`src/rtl/jtagtest_pkg.sv`:
```
// Shared types for the JTAG-test serial link blocks.
package jtagtest_pkg;

  // Transmitter control states.
  typedef enum logic {
    IDLE  = 1'b0,
    SHIFT = 1'b1
  } tx_state_t;

endpackage : jtagtest_pkg

```
`src/rtl/shift_tx_tick.sv`:
```
// Bit-period divider: a DIV-cycle down-counter with reload that produces a
// one-cycle tick on the last cycle of each period.
// Ports:
//   CLK, RESET    clock, synchronous active-high reset
//   load_i        start a new period (counter := DIV-1)
//   run_i         count down this cycle; reloads to DIV-1 after reaching 0
//   tick_o        registered tick, high while the counter sits at 0
//   tick_nxt_c_o  combinational next value of tick_o
module shift_tx_tick #(
  parameter int unsigned DIV = 4
) (
  input  logic CLK,
  input  logic RESET,
  input  logic load_i,
  input  logic run_i,
  output logic tick_o,
  output logic tick_nxt_c_o
);

  localparam int unsigned DW = (DIV > 1) ? $clog2(DIV) : 1;
  localparam logic [DW-1:0] RELOAD = DW'(DIV - 1);

  logic [DW-1:0] div_q, div_d;
  logic          tick_q;

  // Next counter value; the tick is registered so it lines up with div = 0.
  always_comb begin
    div_d = div_q;
    if (load_i) begin
      div_d = RELOAD;
    end else if (run_i) begin
      div_d = (div_q == '0) ? RELOAD : div_q - DW'(1);
    end
    tick_nxt_c_o = (load_i || run_i) && (div_d == '0);
  end

  always_ff @(posedge CLK) begin
    if (RESET) begin
      div_q  <= '0;
      tick_q <= 1'b0;
    end else begin
      div_q  <= div_d;
      tick_q <= tick_nxt_c_o;
    end
  end

  assign tick_o = tick_q;

endmodule : shift_tx_tick

```
`src/rtl/shift_tx.sv`:
```
// Parallel-to-serial transmitter: accepts a SIZE-bit word on VALID & READY and
// shifts it out MSB first, one bit per DIV cycles, with a one-cycle SEN strobe
// on the last cycle of every bit period and DONE on the final strobe.
// Ports:
//   CLK, RESET  clock, synchronous active-high reset
//   DATA        word to send, sampled only on the accept cycle
//   VALID       DATA is valid
//   READY       combinational; high in IDLE and on the last-bit cycle
//   SOUT        registered serial data
//   SEN         registered bit strobe for the receiver
//   BUSY        registered, high while a word is shifting
//   DONE        registered, one-cycle pulse with the final SEN of a word
module shift_tx
  import jtagtest_pkg::*;
#(
  parameter int unsigned SIZE = 8,
  parameter int unsigned DIV  = 4
) (
  input  logic            CLK,
  input  logic            RESET,
  input  logic [SIZE-1:0] DATA,
  input  logic            VALID,
  output logic            READY,
  output logic            SOUT,
  output logic            SEN,
  output logic            BUSY,
  output logic            DONE
);

  localparam int unsigned BW = (SIZE > 2) ? $clog2(SIZE) : 1;
  localparam logic [BW-1:0] LAST_BIT = BW'(SIZE - 1);

  tx_state_t       state_q, state_d;
  logic [SIZE-1:0] sr_q, sr_d;
  logic [BW-1:0]   cnt_q, cnt_d;
  logic            done_q, done_d;
  logic            load, run;
  logic            tick, tick_nxt;
  logic            last_c, accept_c;

  shift_tx_tick #(.DIV(DIV)) u_tick (
    .CLK          (CLK),
    .RESET        (RESET),
    .load_i       (load),
    .run_i        (run),
    .tick_o       (tick),
    .tick_nxt_c_o (tick_nxt)
  );

  // Last-bit cycle: final strobe of the word, where a follow-on word may load.
  assign last_c   = (state_q == SHIFT) && tick && (cnt_q == '0);
  assign READY    = !RESET && ((state_q == IDLE) || last_c);
  assign accept_c = READY && VALID;

  // Next-state, shift register and bit counter.
  always_comb begin
    state_d = state_q;
    sr_d    = sr_q;
    cnt_d   = cnt_q;
    load    = 1'b0;
    run     = 1'b0;
    case (state_q)
      IDLE: begin
        if (accept_c) begin
          state_d = SHIFT;
          sr_d    = DATA;
          cnt_d   = LAST_BIT;
          load    = 1'b1;
        end
      end
      SHIFT: begin
        if (last_c) begin
          if (accept_c) begin
            sr_d  = DATA;
            cnt_d = LAST_BIT;
            load  = 1'b1;
          end else begin
            state_d = IDLE;
            sr_d    = '0;
          end
        end else begin
          run = 1'b1;
          if (tick) begin
            sr_d  = {sr_q[SIZE-2:0], 1'b0};
            cnt_d = cnt_q - BW'(1);
          end
        end
      end
      default: state_d = IDLE;
    endcase
  end

  // DONE is registered: it rises when the upcoming strobe is the last bit.
  assign done_d = tick_nxt && (cnt_d == '0) && (state_d == SHIFT);

  always_ff @(posedge CLK) begin
    if (RESET) begin
      state_q <= IDLE;
      sr_q    <= '0;
      cnt_q   <= '0;
      done_q  <= 1'b0;
    end else begin
      state_q <= state_d;
      sr_q    <= sr_d;
      cnt_q   <= cnt_d;
      done_q  <= done_d;
    end
  end

  // The shift register is cleared on entry to IDLE, so its MSB is 0 there.
  assign SOUT = sr_q[SIZE-1];
  assign SEN  = tick;
  assign BUSY = (state_q == SHIFT);
  assign DONE = done_q;

endmodule : shift_tx

```
`config.mk`:
```
export PLATFORM = asap7
export DESIGN_NAME = shift_tx
export DESIGN_NICKNAME = d
export VERILOG_FILES = /design/src/rtl/jtagtest_pkg.sv /design/src/rtl/shift_tx_tick.sv /design/src/rtl/shift_tx.sv
export SDC_FILE = /design/constraint.sdc
export NUM_CORES = 1
export LEC_CHECK = 0
export ABC_AREA = 1
export BUFFER_PORTS_ARGS = -buffer_cell BUFx4_ASAP7_75t_R
export CAP_MARGIN = 15
export CORE_UTILIZATION = 50
export CORNER = TC
export CTS_CLUSTER_DIAMETER = 8
export DETAILED_ROUTE_END_ITERATION = 10
export PLACE_DENSITY = 0.73
export RECOVER_POWER = 100
export SLEW_MARGIN = 10
export SYNTH_ARGS = -nofsm -noshare
export SYNTH_HDL_FRONTEND = slang
export SYNTH_SLANG_ARGS = --single-unit
```
`constraint.sdc`:
```
# times in ps, capacitances in fF
create_clock -name CLK -period 610 [get_ports CLK]
set_input_delay 30.5 -clock CLK [delete_from_list [all_inputs] [get_ports CLK]]
set_output_delay 30.5 -clock CLK [all_outputs]
set_load 2 [all_outputs]
```
==> results of run 1 <==
[cell usage after synthesis]
cell type,instances
OA21x2_ASAP7_75t_R,10
NOR3x1_ASAP7_75t_R,1
OA211x2_ASAP7_75t_R,1
NAND3x2_ASAP7_75t_R,2
OAI21x1_ASAP7_75t_R,2
XOR2x2_ASAP7_75t_R,1
INVx3_ASAP7_75t_R,1
AOI21x1_ASAP7_75t_R,13
NAND2x1_ASAP7_75t_R,10
BUFx3_ASAP7_75t_R,1
AO21x1_ASAP7_75t_R,10
INVx2_ASAP7_75t_R,1
NAND3x1_ASAP7_75t_R,3
NAND2x2_ASAP7_75t_R,1
DFFHQNx1_ASAP7_75t_R,16
INVx4_ASAP7_75t_R,1
BUFx6f_ASAP7_75t_R,1
NOR3x2_ASAP7_75t_R,1
AND2x2_ASAP7_75t_R,3
INVx1_ASAP7_75t_R,13
NOR2x1_ASAP7_75t_R,7
[final cells by class]
class | count | share of cell area (%)
clock buffers | 4 | 2.17
inverters | 16 | 4.90
multi-input cells | 65 | 46.1
flip-flops and latches | 16 | 30.1
well taps | 36 | 6.78
repair buffers | 15 | 9.89
[metal layers]
layer  part of all wire [%]  global-route usage, %  wire length, um  up-vias
M7                        0                      0                0        -
M6                        0                      0                0        0
M5                      4.5                   1.96                9        0
M4                      7.0                   2.09               14       14
M3                       44                   9.37               89       45
M2                       43                   12.9               87      477
M1                        -                      -                -      354
[flip-flops by register name, indices dropped and copies added (netlist names)]
name           cells
sr_q               8
cnt_q              3
DONE               1
BUSY               1
u_tick.div_q       2
u_tick.tick_o      1
[power groups by stage]
| stage | Combinational [mW] | Clock, mW | Sequential [mW] |
|---|---|---|---|
| finish | 0.0184 | 0.0183 | 0.0363 |
| global route | 0.0193 | 0.0192 | 0.0365 |
| CTS | 0.0189 | 0.0183 | 0.0364 |
| detailed placement | 0.0188 | 0 | 0.0377 |
| global placement | 0.0187 | 0 | 0.0377 |
| floorplan | 0.0151 | 0 | 0.0375 |
[worst max path at each step]
| stage | to | slack [ps] | cells after the start |
|---|---|---|---|
| final | sr_q[7] | 281 | 6 |
| after global routing | sr_q[7] | 264 | 6 |
| after CTS | sr_q[6] | 321 | 7 |
| after detailed placement | sr_q[2] | 322 | 7 |
| after global placement | sr_q[4] | 328 | 7 |
| after floorplan | sr_q[1] | 377 | 7 |
[cells by family (layout without fill, tap and decap cells)]
logic type | count (synthesis) | count (layout) | synth area share [%]
DFF | 16 | 16 | 35.8
and+or+nand+nor | 28 | 28 | 26.2
AOI/OAI and AO/OA | 36 | 36 | 28.9
buffers and inverters | 18 | 35 | 7.84
xor gates and xnor gates | 1 | 1 | 1.23
[worst max-delay path, delay by kind of cell, from the launching register on]
family | cells | cell delay, ps
compound gates | 2 | 79
buf+inv | 1 | 46
flops | 1 | 64
simple gates | 3 | 135
==> flow_summary.html, run 1 <==
<table>
<tr><th>Metric</th><th>Value</th></tr>
<tr><th colspan="2">Detailed routing</th></tr>
<tr><td>Pre-Repair DR Iteration Count</td><td>2</td></tr>
<tr><td>Post-Route WL</td><td>about 200 um</td></tr>
<tr><td>Routed WL per cell</td><td>1.32 um</td></tr>
<tr><td>Total via count after detailed routing</td><td>890</td></tr>
<tr><td>Drt initial violations</td><td>5</td></tr>
<tr><td>Vias per cell</td><td>5.86</td></tr>
<tr><td>Drt drc</td><td>0</td></tr>
<tr><td>Count of antenna-violating nets left after detailed routing</td><td>0</td></tr>
<tr><th colspan="2">CTS</th></tr>
<tr><td>Number of clock buffers inserted by TritonCTS</td><td>3</td></tr>
<tr><td>Clock input transition at the sequential cells of the worst setup and hold paths</td><td>30 ps</td></tr>
<tr><td>CTS tree</td><td>done</td></tr>
<tr><td>Post-CTS Repair Setup Buffers</td><td>0</td></tr>
<tr><td>Clk Tree Root Cell</td><td>BUFx2_ASAP7_75t_R</td></tr>
<tr><td>Buffer depth of the longest clock path</td><td>2</td></tr>
<tr><td>Post-cts sizing count</td><td>0</td></tr>
<tr><td>Post-CTS Hold Fix Bufs</td><td>0</td></tr>
<tr><td>Clock sink count</td><td>16</td></tr>
<tr><td>Number of levels in the clock H-tree</td><td>1</td></tr>
<tr><td>Clock latency at the later pin of the worst-skew pair</td><td>about 44 ps</td></tr>
<tr><th colspan="2">Global routing</th></tr>
<tr><td>Wire length of the first global-routing pass</td><td>342 um</td></tr>
<tr><td>Total gr overflow</td><td>0</td></tr>
<tr><td>Pin count of the biggest net entering global routing</td><td>14</td></tr>
<tr><td>Vias in the first global route</td><td>841</td></tr>
<tr><td>Global-route total usage across every layer</td><td>5.34%</td></tr>
<tr><th colspan="2">Finish</th></tr>
<tr><td>Number of antenna diodes</td><td>0</td></tr>
<tr><td>Combined flip-flop and latch cell area</td><td>roughly 4.7 um2</td></tr>
<tr><td>Multi-input gate area</td><td>slightly above 7 um2</td></tr>
<tr><td>Area of all placed cells without fillers</td><td>15.5 um2</td></tr>
<tr><td>Final core utilization</td><td>62.8%</td></tr>
<tr><td>Final-layout fill cell count</td><td>140</td></tr>
<tr><td>Area growth from synthesis to final layout</td><td>18.9%</td></tr>
<tr><td>Number of non-filler instances in the completed layout</td><td>152</td></tr>
<tr><td>Number of nets in the final layout</td><td>128</td></tr>
<tr><td>Most common library cell in the layout ignoring fill and taps</td><td>DFFHQNx1_ASAP7_75t_R</td></tr>
<tr><td>Highest-count cells in the layout ignoring fill and taps</td><td>DFFHQNx1_ASAP7_75t_R, BUFx4_ASAP7_75t_R, INVx1_ASAP7_75t_R</td></tr>
<tr><td>Share of post-route cells with drive strength above 1</td><td>32.8%</td></tr>
<tr><th colspan="2">Critical path</th></tr>
<tr><td>Critical path data arrival time</td><td>between 300 and 400 ps</td></tr>
<tr><td>Origin of the critical flop-to-flop path</td><td>BUSY</td></tr>
<tr><td>Required time of the critical path</td><td>between 600 and 700 ps</td></tr>
<tr><td>Cells traversed along the worst timing path</td><td>INVx1 -&gt; OAI21x1 -&gt; NAND3x1 -&gt; NAND2x1 -&gt; NAND2x1 -&gt; AOI21x1</td></tr>
<tr><td>CP Max Fanout</td><td>13</td></tr>
<tr><td>Critical Path Source</td><td>BUSY</td></tr>
<tr><td>Largest stage delay, worst path</td><td>67 ps</td></tr>
<tr><td>Worst reg-to-reg path cell count</td><td>6</td></tr>
<tr><td>RR Endpoint</td><td>sr_q[7]</td></tr>
<tr><td>Critical-path cell with the highest stage delay</td><td>OAI21x1_ASAP7_75t_R</td></tr>
<tr><td>Reg2Reg Setup Slack</td><td>281 ps</td></tr>
<tr><td>Most common cell type on the critical path</td><td>NAND2x1_ASAP7_75t_R</td></tr>
<tr><td>Setup crit start kind</td><td>flop</td></tr>
<tr><td>Nature of the critical path endpoint</td><td>flop</td></tr>
<tr><td>Category of the most critical setup path</td><td>flop to flop</td></tr>
<tr><th colspan="2">STA</th></tr>
<tr><td>Worst max-slew margin expressed relative to the limit</td><td>61.1%</td></tr>
<tr><td>Final worst clock skew</td><td>3.46 ps</td></tr>
<tr><td>Final setup violation count</td><td>0</td></tr>
<tr><td>Highest clock rate</td><td>slightly above 3 GHz</td></tr>
<tr><td>Hold Violations, Final</td><td>0</td></tr>
<tr><td>Max-slew violation total from the final report</td><td>0</td></tr>
<tr><td>Setup repair after global routing missed its margin</td><td>no</td></tr>
<tr><td>Final min period</td><td>329 ps</td></tr>
<tr><td>Slew @ Worst Pin</td><td>between 100 and 150 ps</td></tr>
<tr><td>Total Negative Setup Slacks</td><td>0 ps</td></tr>
<tr><td>PnR worst setup slack</td><td>281 ps</td></tr>
<tr><td>Final cycle utilization of the critical path</td><td>53.9%</td></tr>
<tr><td>Min Hold Slack</td><td>12.7 ps</td></tr>
<tr><th colspan="2">Yosys</th></tr>
<tr><td>Synthesis warning total</td><td>1</td></tr>
<tr><td>Area fraction of the dominant cell type after synthesis</td><td>35.8%</td></tr>
<tr><td>Sequential-to-total area share from yosys stat</td><td>between 30% and 40%</td></tr>
<tr><td>Post-Synthesis Cell Area</td><td>13.0 um2</td></tr>
<tr><td>Largest area contributor in the netlist</td><td>DFFHQNx1_ASAP7_75t_R</td></tr>
<tr><td>Number of distinct library cells after synthesis</td><td>21</td></tr>
<tr><td>Largest cells by area after synthesis</td><td>DFFHQNx1_ASAP7_75t_R, AOI21x1_ASAP7_75t_R, OA21x2_ASAP7_75t_R</td></tr>
<tr><td>Seq cells post-synth</td><td>16</td></tr>
<tr><td>Number of standard cells after synthesis</td><td>99</td></tr>
<tr><td>Net count after synthesis</td><td>110</td></tr>
<tr><td>Post-synthesis average cell area</td><td>approximately 0.13 um2</td></tr>
<tr><th colspan="2">Pwr</th></tr>
<tr><td>Part of the power in the clock network</td><td>25.1%</td></tr>
<tr><td>Portion of total power attributed to combinational logic</td><td>25.2%</td></tr>
<tr><td>Share of total power consumed by net switching</td><td>30.5%</td></tr>
<tr><td>Int Power</td><td>0.0508 mW</td></tr>
<tr><td>Power Total</td><td>0.0730 mW</td></tr>
<tr><td>Net Switching</td><td>0.0223 mW</td></tr>
<tr><td>Flop pwr share</td><td>about half</td></tr>
<tr><td>Cell Pwr Density</td><td>~4700 nW/um2</td></tr>
<tr><td>LEAKAGE</td><td>12.1 nW</td></tr>
<tr><td>Largest vdd supply drop</td><td>approximately 1.8 mV</td></tr>
<tr><th colspan="2">Run status</th></tr>
<tr><td>Result of the run</td><td>completed</td></tr>
<tr><th colspan="2">Hold path</th></tr>
<tr><td>Instance count along the most critical hold path</td><td>2</td></tr>
<tr><td>Worst hold path startpoint</td><td>RESET</td></tr>
<tr><td>Endpoint with the worst hold slack</td><td>u_tick.div_q[1]</td></tr>
<tr><td>Worst Hold Class</td><td>input port to flop</td></tr>
<tr><th colspan="2">Place</th></tr>
<tr><td>Post-placement setup slack</td><td>around 320 ps</td></tr>
<tr><td>Cell count after placement</td><td>approximately 150</td></tr>
<tr><td>Dpl hpwl</td><td>160 um</td></tr>
<tr><td>Count of input and output buffers</td><td>15</td></tr>
<tr><td>Final weighted congestion in routability-driven placement</td><td>0.491</td></tr>
<tr><td>Placement-stage cell area</td><td>15.4 um2</td></tr>
<tr><th colspan="2">Die</th></tr>
<tr><td>Io pins</td><td>16</td></tr>
<tr><td>Die Outline Area</td><td>approximately 50 um2</td></tr>
<tr><td>Die span in y</td><td>7.10 um</td></tr>
<tr><td>Initial Util</td><td>52.8%</td></tr>
<tr><td>Die Wd</td><td>7.10 um</td></tr>
<tr><td>Core outline area</td><td>between 20 and 25 um2</td></tr>
<tr><td>Cell Rows</td><td>18</td></tr>
<tr><th colspan="2">Flow run</th></tr>
<tr><td># Max-Cap Violations</td><td>0</td></tr>
</table>
Note: power is estimated with default switching activity, not from simulation.
==> inputs of run 2 (changes only) <==
Settings changed: ABC_AREA 1 to 0.
Clock period 610 ps to 319 ps, I/O delays scaled along.
==> flow_summary.html, run 2 <==
<table>
<tr><th>Metric</th><th>Value</th></tr>
<tr><th colspan="2">Yosys</th></tr>
<tr><td>Number of standard cells after synthesis</td><td>82 (-17%)</td></tr>
<tr><td>Area fraction of the dominant cell type after synthesis</td><td>37.5% (+1.7 points)</td></tr>
<tr><td>Synth async-reset ratio</td><td>0% (unchanged)</td></tr>
<tr><td>Synthesis warning total</td><td>1 (unchanged)</td></tr>
<tr><td>Number of distinct library cells after synthesis</td><td>26 (+24%)</td></tr>
<tr><td>Dominant register cell in the synthesized netlist</td><td>DFFHQNx1_ASAP7_75t_R</td></tr>
<tr><td>Net count after synthesis</td><td>93 (-15%)</td></tr>
<tr><td>Sequential-to-total area share from yosys stat</td><td>37.5% (+1.7 points)</td></tr>
<tr><td>Seq cells post-synth</td><td>16 (unchanged)</td></tr>
<tr><td>Post-Synthesis Cell Area</td><td>12.4 um2 (-4.5%)</td></tr>
<tr><td>Largest area contributor in the netlist</td><td>DFFHQNx1_ASAP7_75t_R</td></tr>
<tr><td>Commonest cells post-synth</td><td>DFFHQNx1_ASAP7_75t_R, OA21x2_ASAP7_75t_R, AOI221x1_ASAP7_75t_R</td></tr>
<tr><td>Largest cells by area after synthesis</td><td>DFFHQNx1_ASAP7_75t_R, AOI221x1_ASAP7_75t_R, OA21x2_ASAP7_75t_R</td></tr>
<tr><td>Post-synthesis average cell area</td><td>0.152 um2 (+15%)</td></tr>
<tr><td>Library cell with the highest instance count after synthesis</td><td>DFFHQNx1_ASAP7_75t_R</td></tr>
<tr><th colspan="2">Pwr</th></tr>
<tr><td>Largest vdd supply drop</td><td>3.42 mV (+92%)</td></tr>
<tr><td>Cell Pwr Density</td><td>8570 nW/um2 (+82%)</td></tr>
<tr><td>LEAKAGE</td><td>11.7 nW (-3.1%)</td></tr>
<tr><th colspan="2">Critical path</th></tr>
<tr><td>Worst reg-to-reg path cell count</td><td>4 (-2)</td></tr>
<tr><td>Nature of the critical path endpoint</td><td>output pin</td></tr>
<tr><td>Critical-path cell with the highest stage delay</td><td>DFFHQNx1_ASAP7_75t_R</td></tr>
<tr><td>Largest stage delay, worst path</td><td>76 ps (+9 ps)</td></tr>
<tr><td>Required time of the critical path</td><td>303 ps (-349 ps)</td></tr>
<tr><td>Cells traversed along the worst timing path</td><td>AND2x2 -&gt; AO31x2 -&gt; AND2x2 -&gt; BUFx4</td></tr>
<tr><td>RR Endpoint</td><td>sr_q[2]</td></tr>
<tr><td>Setup crit start kind</td><td>flop</td></tr>
<tr><td>Category of the most critical setup path</td><td>flop to output pin</td></tr>
<tr><td>Origin of the critical flop-to-flop path</td><td>cnt_q[0]</td></tr>
<tr><td>Most common cell type on the critical path</td><td>AND2x2_ASAP7_75t_R</td></tr>
<tr><td>Reg2Reg Setup Slack</td><td>75 ps (-206 ps)</td></tr>
<tr><td>Critical path data arrival time</td><td>244 ps (-127 ps)</td></tr>
<tr><td>CP Max Fanout</td><td>11 (-2)</td></tr>
<tr><th colspan="2">Detailed routing</th></tr>
<tr><td>Post-Route WL</td><td>209 um (+4.0%)</td></tr>
<tr><td>Total via count after detailed routing</td><td>859 (-3.5%)</td></tr>
<tr><td>Vias per cell</td><td>6.09 (+4.0%)</td></tr>
<tr><td>Pre-Repair DR Iteration Count</td><td>2 (unchanged)</td></tr>
<tr><td>Count of antenna-violating nets left after detailed routing</td><td>0 (unchanged)</td></tr>
<tr><td>Drt drc</td><td>0 (unchanged)</td></tr>
<tr><td>Drt initial violations</td><td>22 (+17)</td></tr>
<tr><td>Routed WL per cell</td><td>1.48 um (+12%)</td></tr>
<tr><th colspan="2">Run status</th></tr>
<tr><td>Result of the run</td><td>completed</td></tr>
<tr><th colspan="2">Die</th></tr>
<tr><td>Die Wd</td><td>6.99 um (-1.6%)</td></tr>
<tr><td>Cell Rows</td><td>18 (unchanged)</td></tr>
<tr><td>Core outline area</td><td>23.9 um2 (-3.2%)</td></tr>
<tr><td>Die Outline Area</td><td>48.8 um2 (-3.2%)</td></tr>
<tr><td>Io pins</td><td>16 (unchanged)</td></tr>
<tr><td>Die span in y</td><td>6.99 um (-1.6%)</td></tr>
<tr><td>Initial Util</td><td>52.1% (-0.70 points)</td></tr>
<tr><th colspan="2">STA</th></tr>
<tr><td>Worst max-slew margin expressed relative to the limit</td><td>72.9% (+12 points)</td></tr>
<tr><td>Final cycle utilization of the critical path</td><td>81.5%</td></tr>
<tr><td>Hold Violations, Final</td><td>0 (unchanged)</td></tr>
<tr><td>Highest clock rate</td><td>approximately 3.8 GHz</td></tr>
<tr><td>Final setup violation count</td><td>0 (unchanged)</td></tr>
<tr><td>Max-slew violation total from the final report</td><td>0 (unchanged)</td></tr>
<tr><td>Slew @ Worst Pin</td><td>86.7 ps (-37.8 ps)</td></tr>
<tr><td>Total Negative Setup Slacks</td><td>0 ps (unchanged)</td></tr>
<tr><td>Setup repair after global routing missed its margin</td><td>no</td></tr>
<tr><td>Final min period</td><td>approximately 260 ps</td></tr>
<tr><td>Final worst clock skew</td><td>3.32 ps (-0.144 ps)</td></tr>
<tr><th colspan="2">CTS</th></tr>
<tr><td>Number of clock buffers inserted by TritonCTS</td><td>3 (unchanged)</td></tr>
<tr><td>Clock sink count</td><td>16 (unchanged)</td></tr>
<tr><td>Clock input transition at the sequential cells of the worst setup and hold paths</td><td>29 ps (about the same)</td></tr>
<tr><td>Number of levels in the clock H-tree</td><td>1 (unchanged)</td></tr>
<tr><td>Post-CTS Hold Fix Bufs</td><td>6 (+6)</td></tr>
<tr><td>Post-cts sizing count</td><td>0 (unchanged)</td></tr>
<tr><td>Clk Tree Root Cell</td><td>BUFx2_ASAP7_75t_R</td></tr>
<tr><td>CTS tree</td><td>done</td></tr>
<tr><td>Buffer depth of the longest clock path</td><td>2 (unchanged)</td></tr>
<tr><td>Clock latency at the later pin of the worst-skew pair</td><td>44 ps (about the same)</td></tr>
<tr><td>Post-CTS Repair Setup Buffers</td><td>0 (unchanged)</td></tr>
<tr><th colspan="2">Finish</th></tr>
<tr><td>Number of antenna diodes</td><td>0 (unchanged)</td></tr>
<tr><td>Share of post-route cells with drive strength above 1</td><td>46.7% (+14 points)</td></tr>
<tr><td>Highest-count cells in the layout ignoring fill and taps</td><td>DFFHQNx1_ASAP7_75t_R, BUFx4_ASAP7_75t_R, BUFx2_ASAP7_75t_R</td></tr>
<tr><td>Largest regs</td><td>sr_q (8), cnt_q (3), u_tick.div_q (2)</td></tr>
<tr><td>Number of flip-flops under the largest register name</td><td>8 (unchanged)</td></tr>
<tr><td>Number of nets in the final layout</td><td>117 (-8.6%)</td></tr>
<tr><td>Most common library cell in the layout ignoring fill and taps</td><td>DFFHQNx1_ASAP7_75t_R</td></tr>
<tr><td>Most flop-heavy register</td><td>sr_q</td></tr>
<tr><td>Number of non-filler instances in the completed layout</td><td>141 (-7.2%)</td></tr>
<tr><td>Area growth from synthesis to final layout</td><td>22.7%</td></tr>
<tr><th colspan="2">Global routing</th></tr>
<tr><td>Pin count of the biggest net entering global routing</td><td>13 (-1)</td></tr>
<tr><td>Global-route total usage across every layer</td><td>5.62% (+0.27 points)</td></tr>
<tr><td>Wire length of the first global-routing pass</td><td>360 um (+5.3%)</td></tr>
<tr><td>Total gr overflow</td><td>0 (unchanged)</td></tr>
<tr><td>Vias in the first global route</td><td>821 (-2.4%)</td></tr>
<tr><th colspan="2">Place</th></tr>
<tr><td>Final weighted congestion in routability-driven placement</td><td>0.465 (-5.3%)</td></tr>
<tr><td>Dpl hpwl</td><td>154 um (-3.7%)</td></tr>
<tr><td>Cell count after placement</td><td>130 (-12%)</td></tr>
<tr><td>Count of input and output buffers</td><td>15 (unchanged)</td></tr>
<tr><th colspan="2">Hold path</th></tr>
<tr><td>Instance count along the most critical hold path</td><td>2 (unchanged)</td></tr>
<tr><td>Endpoint with the worst hold slack</td><td>BUSY</td></tr>
<tr><td>Worst Hold Class</td><td>input port to flop</td></tr>
<tr><td>Worst hold path startpoint</td><td>RESET</td></tr>
<tr><th colspan="2">Flow run</th></tr>
<tr><td># Max-Cap Violations</td><td>0 (unchanged)</td></tr>
</table>
==> run 2: cell types whose count changed in the layout (fill, tap and decap cells not counted), moves of 3 or more <==
| cell | delta |
|---|---|
| INVx1_ASAP7_75t_R | -7 |
| AND3x1_ASAP7_75t_R | +3 |
| AOI21x1_ASAP7_75t_R | -11 |
| NAND3x1_ASAP7_75t_R | -4 |
| OAI21x1_ASAP7_75t_R | +5 |
| OR3x1_ASAP7_75t_R | +3 |
| AOI221x1_ASAP7_75t_R | +8 |
| AO21x1_ASAP7_75t_R | -9 |
| NAND2x1_ASAP7_75t_R | -11 |
| BUFx2_ASAP7_75t_R | +8 |
==> run 2: through the flow <==
stage / area [um2] / util [%] / worst slack [ps] / total power, mW / hold WS, ps
detailed placement: 14.6 / 61.2 / 94.3 / 0.0977 / 50.8
global placement: 14.6 / 61.2 / 96.1 / 0.0974 / 50.5
CTS: 15.4 / 64.5 / 57.8 / 0.132 / 0.0363
floorplan: 12.4 / - / 106 / 0.0917 / 23.6
finish: 15.3 / 63.9 / 59.0 / 0.131 / 0.892
global route: 15.3 / 63.9 / 51.3 / 0.135 / 0.840
==> run 2: worst max-delay path by stage <==
| stage | start | slack, ps | to | depth (start not counted) |
|---|---|---|---|---|
| after floorplan | BUSY | 106 | u_tick.div_q[1] | 5 |
| after global placement | cnt_q[0] | 96 | DONE | 4 |
| after detailed placement | cnt_q[0] | 94 | DONE | 4 |
| after CTS | cnt_q[1] | 58 | READY | 4 |
| after global routing | cnt_q[1] | 51 | READY | 4 |
| final | cnt_q[1] | 59 | READY | 4 |
==> run 2: critical path, delay by kind of cell, from the launching register on <==
| kind | cells | cell delay, ps |
|---|---|---|
| buf+inv | 1 | 26 |
| flops | 1 | 76 |
| simple gates | 2 | 62 |
| compound gates | 1 | 34 |
==> run 2: power by group <==
group          internal [mW]  leakage [nW]  switching [mW]
Clock                 0.0154         0.341          0.0192
Sequential            0.0640          3.59         0.00446
Combinational         0.0146          7.77          0.0132
Total                 0.0940          11.7          0.0369
==> run 2: area by class of cell <==
cell class / count / area, um2
clock buffers: 4 / 0.335
fillers: 132 / 8.62
inverters: 9 / 0.437
multi-input cells: 53 / 6.66
flip-flops and latches: 16 / 4.67
well taps: 36 / 1.05
repair buffers: 23 / 2.11
==> run 2: metal layers <==
| metal | GRT usage [%] | vias up | wire [um] |
|---|---|---|---|
| M2 | 13.8 | 464 | 94 |
| M5 | 1.98 | 0 | 6 |
| M7 | 0 | - | 0 |
| M4 | 2.02 | 10 | 14 |
| M1 | - | 347 | - |
| M3 | 9.89 | 38 | 94 |
| M6 | 0 | 0 | 0 |
==> run 2: cell families (layout without fill, tap and decap cells) <==
logic type | count (synthesis) | after routing | share of synthesized area, %
and+or+nand+nor | 20 | 20 | 16.6
xor gates and xnor gates | 1 | 1 | 1.29
DFF | 16 | 16 | 37.5
buffers and inverters | 13 | 36 | 7.50
AOI/OAI and AO/OA | 32 | 32 | 37.0
==> inputs of run 3 (changes only) <==
Clock period 319 ps to 250 ps, I/O delays scaled along.
==> flow_summary.html, run 3 (synthesis gave the netlist of run 2 again) <==
<table>
<tr><th>Metric</th><th>Value</th></tr>
<tr><th colspan="2">Pwr</th></tr>
<tr><td>Largest vdd supply drop</td><td>4.40 mV (+28%)</td></tr>
<tr><td>Net Switching</td><td>0.0468 mW (+27%)</td></tr>
<tr><td>Portion of total power attributed to combinational logic</td><td>24.3% (+3.1 points)</td></tr>
<tr><td>Share of total power consumed by net switching</td><td>28.8% (+0.69 points)</td></tr>
<tr><td>Int Power</td><td>0.115 mW (+23%)</td></tr>
<tr><td>LEAKAGE</td><td>12.8 nW (+9.6%)</td></tr>
<tr><td>Flop pwr share</td><td>53.8% (+1.5 points)</td></tr>
<tr><td>Part of the power in the clock network</td><td>21.9% (-4.5 points)</td></tr>
<tr><td>Cell Pwr Density</td><td>10100 nW/um2 (+18%)</td></tr>
<tr><th colspan="2">Finish</th></tr>
<tr><td>Number of antenna diodes</td><td>0 (unchanged)</td></tr>
<tr><td>Number of flip-flops under the largest register name</td><td>8 (unchanged)</td></tr>
<tr><td>Number of nets in the final layout</td><td>126 (+7.7%)</td></tr>
<tr><td>Most common library cell in the layout ignoring fill and taps</td><td>BUFx2_ASAP7_75t_R</td></tr>
<tr><td>Area growth from synthesis to final layout</td><td>29.1%</td></tr>
<tr><td>Area of all placed cells without fillers</td><td>16.1 um2 (+5.2%)</td></tr>
<tr><td>Highest-count cells in the layout ignoring fill and taps</td><td>BUFx2_ASAP7_75t_R, DFFHQNx1_ASAP7_75t_R, BUFx4_ASAP7_75t_R</td></tr>
<tr><td>Most flop-heavy register</td><td>sr_q</td></tr>
<tr><td>Share of post-route cells with drive strength above 1</td><td>53.1% (+6.4 points)</td></tr>
<tr><td>Largest regs</td><td>sr_q (8), cnt_q (3), u_tick.div_q (2)</td></tr>
<tr><td>Final core utilization</td><td>67.2% (+3.3 points)</td></tr>
<tr><th colspan="2">Place</th></tr>
<tr><td>Dpl hpwl</td><td>153 um (-0.78%)</td></tr>
<tr><td>Placement-stage cell area</td><td>14.6 um2 (unchanged)</td></tr>
<tr><td>Count of input and output buffers</td><td>15 (unchanged)</td></tr>
<tr><td>Final weighted congestion in routability-driven placement</td><td>0.465 (+0.11%)</td></tr>
<tr><th colspan="2">Critical path</th></tr>
<tr><td>Critical Path Source</td><td>BUSY</td></tr>
<tr><td>Nature of the critical path endpoint</td><td>flop</td></tr>
<tr><td>CP Max Fanout</td><td>9 (-2)</td></tr>
<tr><td>Setup crit start kind</td><td>flop</td></tr>
<tr><td>Category of the most critical setup path</td><td>flop to flop</td></tr>
<tr><td>Origin of the critical flop-to-flop path</td><td>BUSY</td></tr>
<tr><td>Required time of the critical path</td><td>283 ps (-20 ps)</td></tr>
<tr><td>Critical path data arrival time</td><td>276 ps (+32 ps)</td></tr>
<tr><th colspan="2">CTS</th></tr>
<tr><td>Clk Tree Root Cell</td><td>BUFx2_ASAP7_75t_R</td></tr>
<tr><td>Clock latency at the later pin of the worst-skew pair</td><td>43 ps (about the same)</td></tr>
<tr><td>Buffer depth of the longest clock path</td><td>2 (unchanged)</td></tr>
<tr><td>Number of clock buffers inserted by TritonCTS</td><td>3 (unchanged)</td></tr>
<tr><td>CTS tree</td><td>done</td></tr>
<tr><td>Clock sink count</td><td>16 (unchanged)</td></tr>
<tr><td>Number of levels in the clock H-tree</td><td>1 (unchanged)</td></tr>
<tr><td>Clock input transition at the sequential cells of the worst setup and hold paths</td><td>27 ps (-2 ps)</td></tr>
<tr><th colspan="2">STA</th></tr>
<tr><td>Highest clock rate</td><td>4.12 GHz</td></tr>
<tr><td>Slew @ Worst Pin</td><td>76.2 ps (-10.5 ps)</td></tr>
<tr><td>Final worst clock skew</td><td>2.61 ps (-0.712 ps)</td></tr>
<tr><td>Setup repair after global routing missed its margin</td><td>no</td></tr>
<tr><td>Final setup violation count</td><td>0 (unchanged)</td></tr>
<tr><td>Final min period</td><td>243 ps</td></tr>
<tr><td>Total Negative Setup Slacks</td><td>0 ps (unchanged)</td></tr>
<tr><td>Max-slew violation total from the final report</td><td>0 (unchanged)</td></tr>
<tr><td>Worst max-slew margin expressed relative to the limit</td><td>76.2% (+3.3 points)</td></tr>
<tr><td>Hold Violations, Final</td><td>0 (unchanged)</td></tr>
<tr><td>Final cycle utilization of the critical path</td><td>97.1%</td></tr>
<tr><th colspan="2">Global routing</th></tr>
<tr><td>Vias in the first global route</td><td>865 (+5.4%)</td></tr>
<tr><td>Wire length of the first global-routing pass</td><td>379 um (+5.3%)</td></tr>
<tr><td>Pin count of the biggest net entering global routing</td><td>13 (unchanged)</td></tr>
<tr><td>Global-route total usage across every layer</td><td>6.08% (+0.46 points)</td></tr>
<tr><td>Total gr overflow</td><td>0 (unchanged)</td></tr>
<tr><th colspan="2">Die</th></tr>
<tr><td>Io pins</td><td>16 (unchanged)</td></tr>
<tr><td>Die Outline Area</td><td>48.8 um2 (unchanged)</td></tr>
<tr><td>Core outline area</td><td>23.9 um2 (unchanged)</td></tr>
<tr><td>Cell Rows</td><td>18 (unchanged)</td></tr>
<tr><td>Die Wd</td><td>6.99 um (unchanged)</td></tr>
<tr><td>Initial Util</td><td>52.1% (unchanged)</td></tr>
<tr><td>Die span in y</td><td>6.99 um (unchanged)</td></tr>
<tr><th colspan="2">Flow run</th></tr>
<tr><td># Max-Cap Violations</td><td>0 (unchanged)</td></tr>
<tr><th colspan="2">Hold path</th></tr>
<tr><td>Worst hold path startpoint</td><td>DATA[0]</td></tr>
<tr><td>Worst Hold Class</td><td>input port to flop</td></tr>
<tr><th colspan="2">Detailed routing</th></tr>
<tr><td>Pre-Repair DR Iteration Count</td><td>2 (unchanged)</td></tr>
<tr><td>Total via count after detailed routing</td><td>890 (+3.6%)</td></tr>
<tr><td>Drt initial violations</td><td>23 (+4.5%)</td></tr>
<tr><td>Routed WL per cell</td><td>1.50 um (+1.4%)</td></tr>
<tr><td>Post-Route WL</td><td>224 um (+7.2%)</td></tr>
<tr><td>Drt drc</td><td>0 (unchanged)</td></tr>
<tr><td>Count of antenna-violating nets left after detailed routing</td><td>0 (unchanged)</td></tr>
<tr><td>Vias per cell</td><td>5.97 (-2.0%)</td></tr>
<tr><th colspan="2">Run status</th></tr>
<tr><td>Result of the run</td><td>completed</td></tr>
</table>
run 3: cell types whose count changed in the layout (fill, tap and decap cells not counted), sizes merged:
cell / change
BUF: +8
run 3: cell type report:
class | instances | area, um2
clock buffers | 3 | 0.219
fillers | 126 | 7.83
inverters | 9 | 0.452
multi-input cells | 53 | 6.84
flip-flops and latches | 16 | 4.68
well taps | 36 | 1.05
repair buffers | 32 | 2.81
run 3: repair_timing:
item	in CTS	in global routing
hold buffers	14	0
setup endpoints to repair	1	3
endpoints found under the hold margin	8	0
resized for setup	0	1
setup buffers	1	1
run 3: stage by stage:
| step | total power [mW] | setup WS [ps] | std cells | hold WS (ps) |
|---|---|---|---|---|
| after floorplan | 0.117 | 37.1 | 82 | 20.2 |
| after global placement | 0.124 | 28.9 | 130 | 47.0 |
| after detailed placement | 0.125 | 26.0 | 130 | 46.8 |
| after CTS | 0.162 | 1.24 | 148 | 6.30 |
| after global routing | 0.167 | 0.761 | 149 | 5.25 |
| final | 0.162 | 7.36 | 149 | 6.50 |
run 3: worst max-delay path, cell delays in order (launching register included):
cell and delay [ps]:
DFFHQNx1_ASAP7_75t_R 75, BUFx3_ASAP7_75t_R 40, AND3x1_ASAP7_75t_R 32, NOR2x1_ASAP7_75t_R 34
AOI221x1_ASAP7_75t_R 26, BUFx2_ASAP7_75t_R 23
run 3: layer usage:
| metal | vias to the layer above | global-route usage [%] | routed length [um] |
|---|---|---|---|
| M1 | 364 | - | - |
| M2 | 477 | 13.5 | 92 |
| M3 | 37 | 11.4 | 103 |
| M4 | 12 | 1.77 | 16 |
| M5 | 0 | 3.27 | 12 |
| M6 | 0 | 0 | 0 |
| M7 | - | 0 | 0 |
run 3: path summary, 6_finish.rpt:
| check | cells after the start | slack (ps) | to |
|---|---|---|---|
| worst max-delay path | 5 | 7 | sr_q[4] |
| worst min-delay path | 3 | 6 | sr_q[0] |
| worst max register to register | 5 | 7 | sr_q[4] |
| worst min register to register | 1 | 56 | u_tick.div_q[0] |
run 3: power by group through the flow:
| stage | registers, mW | clock network (mW) | logic (mW) |
|---|---|---|---|
| floorplan | 0.0888 | 0 | 0.0282 |
| global placement | 0.0906 | 0 | 0.0338 |
| detailed placement | 0.0907 | 0 | 0.0340 |
| CTS | 0.0871 | 0.0357 | 0.0391 |
| global route | 0.0876 | 0.0377 | 0.0412 |
| finish | 0.0872 | 0.0355 | 0.0394 |
